<file path="src/rtl/pal_pkg.sv">
// Shared sizing constants and plane-offset helpers for the field-programmable PAL.
package pal_pkg;

  localparam int DEF_NUM_INPUTS  = 8;
  localparam int DEF_NUM_OUTPUTS = 8;
  localparam int DEF_NUM_TERMS   = 8;

  // The AND plane sits at the bottom of the config word and the OR plane directly above it.
  localparam int AND_BASE = 0;

  function automatic int or_base(input int num_inputs, input int num_terms);
    return AND_BASE + 2 * num_inputs * num_terms;
  endfunction

  function automatic int cfg_len(input int num_inputs, input int num_outputs, input int num_terms);
    return or_base(num_inputs, num_terms) + num_terms * num_outputs;
  endfunction

  localparam int DEF_OR_BASE = or_base(DEF_NUM_INPUTS, DEF_NUM_TERMS);
  localparam int DEF_CFG_LEN = cfg_len(DEF_NUM_INPUTS, DEF_NUM_OUTPUTS, DEF_NUM_TERMS);

endpackage

</file>
<file path="src/rtl/pal_array.sv">
// Combinational AND/OR planes: product terms over true/complemented inputs, ORed per output.
module pal_array
  import pal_pkg::*;
#(
  parameter int N_IN    = DEF_NUM_INPUTS,
  parameter int N_OUT   = DEF_NUM_OUTPUTS,
  parameter int N_TERMS = DEF_NUM_TERMS,
  parameter int CFG_W   = DEF_CFG_LEN,
  parameter int OR_OFS  = DEF_OR_BASE
) (
  input  logic [CFG_W-1:0]   cfg_i,
  input  logic [N_IN-1:0]    in_i,
  output logic [N_OUT-1:0]   out_o
);

  localparam int TERM_W = 2 * N_IN;

  logic [TERM_W-1:0]  lit;
  logic [N_TERMS-1:0] term;

  // Literal vector interleaved as {~in[j], in[j]} so it lines up bit-for-bit with a term's config slice.
  always_comb begin
    // NOTE: every combinational output gets a default before the loop so no path leaves it unassigned (no latch).
    lit = '0;
    for (int j = 0; j < N_IN; j++) begin
      lit[2*j]   = in_i[j];
      lit[2*j+1] = ~in_i[j];
    end
  end

  // An empty term is forced to 0; otherwise every selected literal must be true.
  always_comb begin
    term = '0;
    for (int t = 0; t < N_TERMS; t++) begin
      term[t] = (|cfg_i[AND_BASE + t*TERM_W +: TERM_W]) &&
                ((cfg_i[AND_BASE + t*TERM_W +: TERM_W] & ~lit) == '0);
    end
  end

  always_comb begin
    out_o = '0;
    for (int o = 0; o < N_OUT; o++) begin
      out_o[o] = |(term & cfg_i[OR_OFS + o*N_TERMS +: N_TERMS]);
    end
  end

endmodule

</file>
<file path="src/rtl/pal_top_wrapper.sv">
// PAL wrapper: serial config shift register, IO mapping and the PAL array.
// Define PAL_OUT_REG_EN to register uo_out (1-cycle latency, holds while ena=0).
module pal_top_wrapper
  import pal_pkg::*;
#(
  parameter int NUM_INPUTS  = DEF_NUM_INPUTS,
  parameter int NUM_OUTPUTS = DEF_NUM_OUTPUTS,
  parameter int NUM_TERMS   = DEF_NUM_TERMS
) (
  input  logic       clk,
  input  logic       rst,
  input  logic       ena,
  input  logic [7:0] ui_in,
  output logic [7:0] uo_out,
  input  logic [7:0] uio_in,
  output logic [7:0] uio_out,
  output logic [7:0] uio_oe
);

  localparam int CFG_LEN = cfg_len(NUM_INPUTS, NUM_OUTPUTS, NUM_TERMS);
  localparam int OR_BASE = or_base(NUM_INPUTS, NUM_TERMS);

  if (NUM_INPUTS < 1 || NUM_INPUTS > 8 || NUM_OUTPUTS < 1 || NUM_OUTPUTS > 8) begin : g_bad_size
    $error("pal_top_wrapper: NUM_INPUTS and NUM_OUTPUTS must be in 1..8");
  end

  logic [CFG_LEN-1:0]     cfg_q, cfg_d;
  logic                   shift_en;
  logic [NUM_OUTPUTS-1:0] pal_out;
  logic [7:0]             out_pad;

  assign shift_en = ena & uio_in[1];

  always_comb begin
    cfg_d = cfg_q;
    if (shift_en) cfg_d = {uio_in[0], cfg_q[CFG_LEN-1:1]};
  end

  // NOTE: the config store is reset (unlike a RAM) because all-zero is its defined safe state: every output reads 0.
  always_ff @(posedge clk or posedge rst) begin
    // NOTE: sequential state uses non-blocking assignments so every flop samples pre-edge values.
    if (rst) cfg_q <= '0;
    else     cfg_q <= cfg_d;
  end

  pal_array #(
    .N_IN    (NUM_INPUTS),
    .N_OUT   (NUM_OUTPUTS),
    .N_TERMS (NUM_TERMS),
    .CFG_W   (CFG_LEN),
    .OR_OFS  (OR_BASE)
  ) u_array (
    .cfg_i (cfg_q),
    .in_i  (ui_in[NUM_INPUTS-1:0]),
    .out_o (pal_out)
  );

  always_comb begin
    out_pad = '0;
    out_pad[NUM_OUTPUTS-1:0] = pal_out;
  end

`ifdef PAL_OUT_REG_EN
  logic [7:0] out_q;

  always_ff @(posedge clk or posedge rst) begin
    if (rst)      out_q <= '0;
    else if (ena) out_q <= out_pad;
  end

  assign uo_out = out_q;
`else
  assign uo_out = out_pad;
`endif

  assign uio_out = 8'h00;
  assign uio_oe  = 8'h00;

  logic unused_ok;
  assign unused_ok = &{1'b0, uio_in[7:2], ui_in};

endmodule

</file>
<file path="config.mk">
export PLATFORM = ihp-sg13g2
export DESIGN_NAME = pal_top_wrapper
export DESIGN_NICKNAME = d
export VERILOG_FILES = /design/src/rtl/pal_pkg.sv /design/src/rtl/pal_array.sv /design/src/rtl/pal_top_wrapper.sv
export SDC_FILE = /design/constraint.sdc
export NUM_CORES = 1
export LEC_CHECK = 0
export CORE_UTILIZATION = 60
export DETAILED_ROUTE_END_ITERATION = 7
export DONT_BUFFER_PORTS = 1
export GPL_TIMING_DRIVEN = 0
export PLACE_DENSITY = 0.8
export SETUP_SLACK_MARGIN = 0.02
export SLEW_MARGIN = 20
export SYNTH_ARGS = -nofsm -noshare
export SYNTH_HDL_FRONTEND = slang
export SYNTH_SLANG_ARGS = --single-unit
</file>
<file path="constraint.sdc">
create_clock -name clk -period 5.1 [get_ports clk]
set_clock_uncertainty 0.05 [all_clocks]
set_input_delay 0.51 -clock clk [delete_from_list [all_inputs] [get_ports clk]]
set_output_delay 0.51 -clock clk [all_outputs]
set_load 0.1 [all_outputs]
</file>
==> summary.md, run 1 <==
| Metric | Value |
|---|---|
| # rows | `43` |
| Top Ports | `43` |
| Antenna-violating nets left | `0` |
| Metal3 global-route usage | `15.90%` |
| Status | `finished, violations left` |
| Hold Vio Cnt, Final | `0` |
| Placer Congestion | `0.4842` |
| Die Width | `200.8 µm` |
| CTS Root Cell | `buf_8` |
| Worst-margin pin slew | `0.5980 ns` |
| Aggregate global-route resource usage | `10.03%` |
| Max-fanout violation count | `1` |
| Initial antenna violation count | `0` |
| Pins Over Slew Limit | `0` |
| Later-pin clock latency in the skew report | `0.37 ns` |
| Core region area | `26840 µm²` |
| RSZ-0062 raised after global routing | `false` |
| Final worst path period need | `2.693 ns` |
| DP HPWL | `20610 µm` |
| Syn-to-layout area delta | `12.41%` |
| Number of synthesized register bits | `192` |
| Power Dens Cells | `232.7 nW/µm²` |
| Synth Instances | `691` |
| Post-synthesis sequential area ratio | `57.00%` |
| Vias in the first global route | `6439` |
| FMAX | `371.4 MHz` |
| Buf/Inv on CP | `1` |
| Inserted Clock Buffers | `49` |
| Setup_tns | `0 ns` |
| Crit Path Category | `in -> out` |
| Worst setup SP type | `input port` |
| Die height | `200.8 µm` |
| Final Cycle Share | `52.80%` |
| Max FO, Critical Path | `8` |
| Tapcells | `0` |
| DRT iter0 DRCs | `356` |
| Min-Delay Path Class | `in -> reg` |
| Max reg flops | `192` |
| Final setup vio count | `0` |
| Metal2 Usage GRT | `24.86%` |
| Largest net degree at the start of global routing | `17` |
| Die Area | `40330 µm²` |
| Final WL | `29580 µm` |
| DR DRC count | `0` |
| Crit path DAT | `2.13 ns` |
| CP max stage delay | `0.43 ns` |
| Syn_area_per_cell | `23.88 µm²` |
| Total power | `0.004315 W` |
| Starting Density | `61.48%` |
| Most frequent cells in the layout | `mux2_1, dfrbpq_1, buf_1` |
| Share of cells above drive strength 1 | `10.92%` |
| Family with the most delay on the worst path | `simple AND/OR/NAND/NOR gates` |
| Top Registers | `cfg_q (192)` |
| Leak pwr | `670.6 nW` |
| Slew headroom | `76.15%` |
| Avg Vias per Cell | `7.485` |
| First-pass GRT wire length | `45850 µm` |
| I/O Buffers | `0` |
| Peak supply drop | `2.120 mV` |
| CP endpoint kind | `output pin` |
| WP data required | `4.54 ns` |
| Synth warn | `1` |
| Clk pin slew, worst setup/hold paths | `0.03 ns` |
| CP max-delay cell | `or4_1` |
| Failing checks | `max-fanout violations` |
| Mapped cell area | `16500 µm²` |
| H-tree Lvls | `5` |
| Commonest non-fill, non-tap cell in the layout | `mux2_1` |
| Postcts setup bufs | `0` |
| Crit-path cells | `buf_4 -> mux2_1 -> nor4_2 -> nand3_1 -> nor2_1 -> or4_1` |
| GRT Metal4 Usage | `0.2655%` |
| CTS sink cnt | `192` |
| Worst-case clock buffer depth | `3` |
| Most Used Layer, Global Route | `Metal2` |
| Detailed-route via count | `6100` |
| TritonCTS clock tree | `built` |
| Netlist cell types | `19` |
| Drt pass-1 iters | `5` |
| Average wire per standard cell | `36.30 µm` |
| Reg with most FFs | `cfg_q` |
| Max cap viols | `0` |
| Overflow after GRT | `0` |
| # diodes | `0` |
| Hold_buf cts | `0` |
| Number of nets in the layout | `836` |
| Post-CTS sizing | `0` |
==> cells in the mapped netlist, drive strengths merged <==
master  instances  share of area (%)
inv            22               0.73
buf            56                4.0
tielo           1              0.044
o21ai          30                1.6
nand4          59                3.9
nand2          23                1.0
nand3           5               0.27
or4             6               0.53
nor2           12               0.53
or3             2               0.15
mux2          235                 26
dfrbpq        192                 57
nor4           48                4.2
==> layout make-up <==
type | count | area, µm²
sequential | 192 | 9406
inverter | 22 | 119.8
timing repair buffer | 60 | 435.5
tie | 16 | 116.1
multi-input combinational | 420 | 6303
fill | 1096 | 8290
buffer | 56 | 664.1
clock buffer | 49 | 1504
==> path summary, 6_finish.rpt <==
kind                              end        from  slack (ns)  depth (start not counted)
max                         uo_out[4]    ui_in[2]        2.41                          6
min                        cfg_q[191]   uio_in[0]        0.23                          1
max reg2reg                cfg_q[143]  cfg_q[144]        4.56                          2
min reg2reg                cfg_q[137]  cfg_q[137]        0.24                          2
max in group asynchronous  cfg_q[181]         rst        3.90                          5
min in group asynchronous   cfg_q[34]         rst        0.58                          3
==> power breakdown <==
group / switching [W] / internal [W] / total (W)
registers: 0.0000963 / 0.00231 / 0.00241
clock network: 0.000456 / 0.000931 / 0.00139
logic: 0.000323 / 0.000198 / 0.000521
==> per-layer routing <==
metal / wire [µm] / part of all wire, %
Metal4: 976 / 3.3
Metal5: 3 / 0.010
Metal3: 13060 / 44
Metal2: 15550 / 53
==> metrics by stage <==
step	util, %	worst slack [ns]	hold WS [ns]	area [µm²]	cells
global placement	61.88	0.08674	0.2212	16610	706
detailed placement	63.51	2.428	0.2265	17040	766
CTS	69.11	2.427	0.1982	18550	815
floorplan	-	1.075	0.2125	16610	706
global route	69.11	2.331	0.1925	18550	815
finish	69.11	2.407	0.2271	18550	815
==> worst reg2reg max path: stages, from the launching register on <==
cell      delay [ns]
dfrbpq_1        0.18
inv_1           0.06
o21ai_1         0.11
==> logic make-up (layout without fill, tap and decap cells) <==
family                 after synthesis  after routing  synth area share [%]
other                                1             16               0.04399
buffers and inverters               78            187                 4.750
DFF                                192            192                 57.00
AOI/OAI and AO/OA                   30             30                 1.649
and+or+nand+nor                    155            155                 10.61
muxes                              235            235                 25.94
Note: power is estimated with default switching activity, not from simulation.
==> run 2, diff against run 1 <==
Settings changed: ABC_AREA set to 1, CORE_UTILIZATION 60 to 56, PLACE_DENSITY 0.8 to 0.78.
Clock period 5.1 ns to 2.4 ns, I/O delays scaled along.
==> summary.md, run 2 <==
| Metric | Value |
|---|---|
| Peak supply drop | `8.240 mV (+290%)` |
| Top Registers | `cfg_q (192)` |
| # rows | `46 (+7.0%)` |
| Worst-margin pin slew | `0.5841 ns (-0.01392 ns)` |
| CP endpoint kind | `output pin` |
| Post-synthesis sequential area ratio | `53.47% (-3.5 points)` |
| Reg with most FFs | `cfg_q` |
| Clock group share of total power | `30.3% (-1.8 points)` |
| DRT iter0 DRCs | `482 (+35%)` |
| Leak pwr | `827.7 nW (+23%)` |
| Drt pass-1 iters | `5 (unchanged)` |
| Crit Path Category | `reg -> out` |
| Max reg flops | `192 (unchanged)` |
| Layout fillers | `1461 (+33%)` |
| Number of synthesized register bits | `192 (unchanged)` |
| Post-route cell area | `19780 µm² (+6.6%)` |
| WP data required | `2.11 ns (-2.43 ns)` |
| Max-fanout violation count | `1 (unchanged)` |
| Max FO, Critical Path | `8 (unchanged)` |
| Syn_area_per_cell | `16.30 µm² (-32%)` |
| DP Worst Slack | `0.2868 ns (-2.142 ns)` |
| Post-synth top area cell | `dfrbpq_1` |
| Number of nets in the layout | `1242 (+49%)` |
| # diodes | `0 (unchanged)` |
| Starting Density | `57.27% (-4.2 points)` |
| Worst-case clock buffer depth | `3 (unchanged)` |
| Sequential share of power | `55.8% (about the same)` |
| Clk pin slew, worst setup/hold paths | `0.03 ns (about the same)` |
| Commonest non-fill, non-tap cell in the layout | `nand2_1` |
| P_int | `0.007632 W (+120%)` |
| Post-CTS sizing | `0 (unchanged)` |
| Avg Vias per Cell | `6.314 (-16%)` |
| First-pass GRT wire length | `53270 µm (+16%)` |
| Share of cells above drive strength 1 | `9.664% (-1.3 points)` |
| Post-synth top cells | `nand2_1, dfrbpq_1, o21ai_1` |
| DP HPWL | `24600 µm (+19%)` |
| Top Ports | `43 (unchanged)` |
| Most common cell in the synthesized netlist | `nand2_1` |
| FF-to-FF End | `cfg_q[74]` |
| Synth Instances | `1079 (+56%)` |
| Later-pin clock latency in the skew report | `0.38 ns (about the same)` |
| Final setup vio count | `0 (unchanged)` |
| Vias in the first global route | `7762 (+21%)` |
| CTS sink cnt | `192 (unchanged)` |
| Core region area | `30710 µm² (+14%)` |
| Yosys top cell area share | `53.47% (-3.5 points)` |
| Total power | `0.009768 W (+130%)` |
| Top_reg_cell synth | `dfrbpq_1` |
| Status | `finished, violations left` |
| Syn-to-layout area delta | `12.45% (about the same)` |
| Switching share of power | `21.86% (+1.6 points)` |
| Hold Crit Depth | `2 (+1)` |
| Worst setup margin | `0.2833 ns (-2.124 ns)` |
| Worst setup SP type | `flip-flop` |
| Die Area | `45040 µm² (+12%)` |
| H-tree Lvls | `5 (unchanged)` |
| Final Cycle Share | `88.20%` |
| Inserted Clock Buffers | `49 (unchanged)` |
| FMAX | `472.4 MHz` |
| Failing checks | `max-fanout violations` |
| Synth warn | `1 (unchanged)` |
| Reg2Reg Depth | `2 (unchanged)` |
| Netlist cell types | `18 (-1)` |
| CTS Root Cell | `buf_8` |
| Reg2Reg Launch Point | `cfg_q[75]` |
| Initial antenna violation count | `0 (unchanged)` |
| Mapped cell area | `17590 µm² (+6.6%)` |
| RSZ-0062 raised after global routing | `false` |
| Average wire per standard cell | `28.15 µm (-22%)` |
| Final WL | `34380 µm (+16%)` |
| Final worst path period need | `2.117 ns` |
| Overflow after GRT | `0 (unchanged)` |
| Final hold slack | `0.2344 ns (+0.007265 ns)` |
| Aggregate global-route resource usage | `10.34% (+0.32 points)` |
| Die Width | `212.2 µm (+5.7%)` |
| DR DRC count | `0 (unchanged)` |
| NetSw | `0.002135 W (+140%)` |
| Comb power frac | `13.9% (+1.8 points)` |
| Antenna-violating nets left | `0 (unchanged)` |
| Worst R2R Setup Slack | `1.83 ns (-2.73 ns)` |
| Slew headroom | `76.71% (+0.56 points)` |
| Most frequent cells in the layout | `nand2_1, dfrbpq_1, o21ai_1` |
| Die height | `212.2 µm (+5.7%)` |
| TritonCTS clock tree | `built` |
| Largest cells by area after synthesis | `dfrbpq_1, nand2_1, mux2_1` |
| Max cap viols | `0 (unchanged)` |
| Tapcells | `0 (unchanged)` |
| Hold Path End | `cfg_q[52]` |
| Power Dens Cells | `493.8 nW/µm² (+110%)` |
| Post-Place Cell Area | `18260 µm² (+7.1%)` |
| I/O Buffers | `0 (unchanged)` |
| Hold Startpoint | `cfg_q[52]` |
| Hold Vio Cnt, Final | `0 (unchanged)` |
| Min-Delay Path Class | `reg -> reg` |
| Detailed-route via count | `7710 (+26%)` |
| Largest net degree at the start of global routing | `17 (unchanged)` |
| Pins Over Slew Limit | `0 (unchanged)` |
| Placer Congestion | `0.4566 (-5.7%)` |
| Crit path DAT | `1.83 ns (-0.30 ns)` |
-- run 2: cell count changes in the layout (fill, tap and decap cells not counted), sizes merged, moves of 21 or more --
cell | previous run | this run
a21oi | 0 | 21
o21ai | 30 | 119
nor2 | 12 | 123
nand3 | 5 | 79
nor4 | 48 | 0
mux2 | 235 | 84
nand2 | 23 | 291
nand4 | 59 | 10
buf | 165 | 188
inv | 22 | 97
-- run 2: repair_timing --
action | 4_1_cts | 5_1_grt
endpoints found under the setup margin | 0 | 0
setup buffers | 0 | 0
hold endpoints to repair | 1 | 0
hold buffers | 1 | 0
-- run 2: critical path, cell delays in order, from the launching register on --
cell,delay [ns]
dfrbpq_1,0.19
nor2_1,0.08
nand3_1,0.13
nor2_1,0.12
nand2_2,0.22
nand3_1,0.10
nand2_1,0.06
nor2_1,0.07
nand2_1,0.48
-- run 2: final cells by class --
class / instances / area [µm²] / share of cell area (%)
Buffer: 62 / 860.0 / 4.348
Clock buffer: 49 / 1504 / 7.604
Inverter: 97 / 553.4 / 2.798
Multi-Input combinational cell: 727 / 6766 / 34.20
Sequential cell: 192 / 9406 / 47.55
Tie cell: 16 / 116.1 / 0.5870
Timing Repair Buffer: 78 / 575.2 / 2.908
-- run 2: metal layers --
metal | up-vias | global-route usage [%] | wire length [µm]
Metal2 | 3538 | 25.88 | 17600
Metal1 | 3915 | - | -
Metal4 | 7 | 0.6000 | 1840
Metal5 | - | 0 | 78
Metal3 | 250 | 16.01 | 14860
-- run 2: worst max path at each step --
stage,endpoint,slack (ns),from
6_report,uo_out[5],0.28,cfg_q[109]
5_1_grt,uo_out[5],0.14,cfg_q[59]
3_3_place_gp,cfg_q[56],-0.38,rst
3_5_place_dp,uo_out[5],0.29,ui_in[4]
2_1_floorplan,cfg_q[0],0.25,rst
4_1_cts,uo_out[5],0.27,cfg_q[64]
-- run 2: power groups by stage --
stage / Clock [W] / Combinational (W) / Sequential, W
floorplan: 0 / 0.00105 / 0.00541
global placement: 0 / 0.00126 / 0.00549
detailed placement: 0 / 0.00133 / 0.00548
CTS: 0.00297 / 0.00135 / 0.00545
global route: 0.00310 / 0.00150 / 0.00551
finish: 0.00296 / 0.00136 / 0.00545
-- run 2: per-stage QoR --
step           TNS, ns  util (%)  std cells
3_3_place_gp    -62.60     57.63       1094
4_1_cts              0     64.40       1221
2_1_floorplan        0         -       1094
6_report             0     64.40       1221
3_5_place_dp         0     59.45       1171
5_1_grt              0     64.40       1221
-- run 2: logic make-up (layout without fill, tap and decap cells) --
kind of cell           count (synthesis)  in the layout  synth area share [%]
multiplexers                          84             84                 8.664
flip-flops                           192            192                 53.47
other                                  1             16               0.04126
AO/OA/AOI/OAI                        140            140                 7.220
AND/OR/NAND/NOR                      503            503                 22.58
buffers and inverters                159            286                 8.025
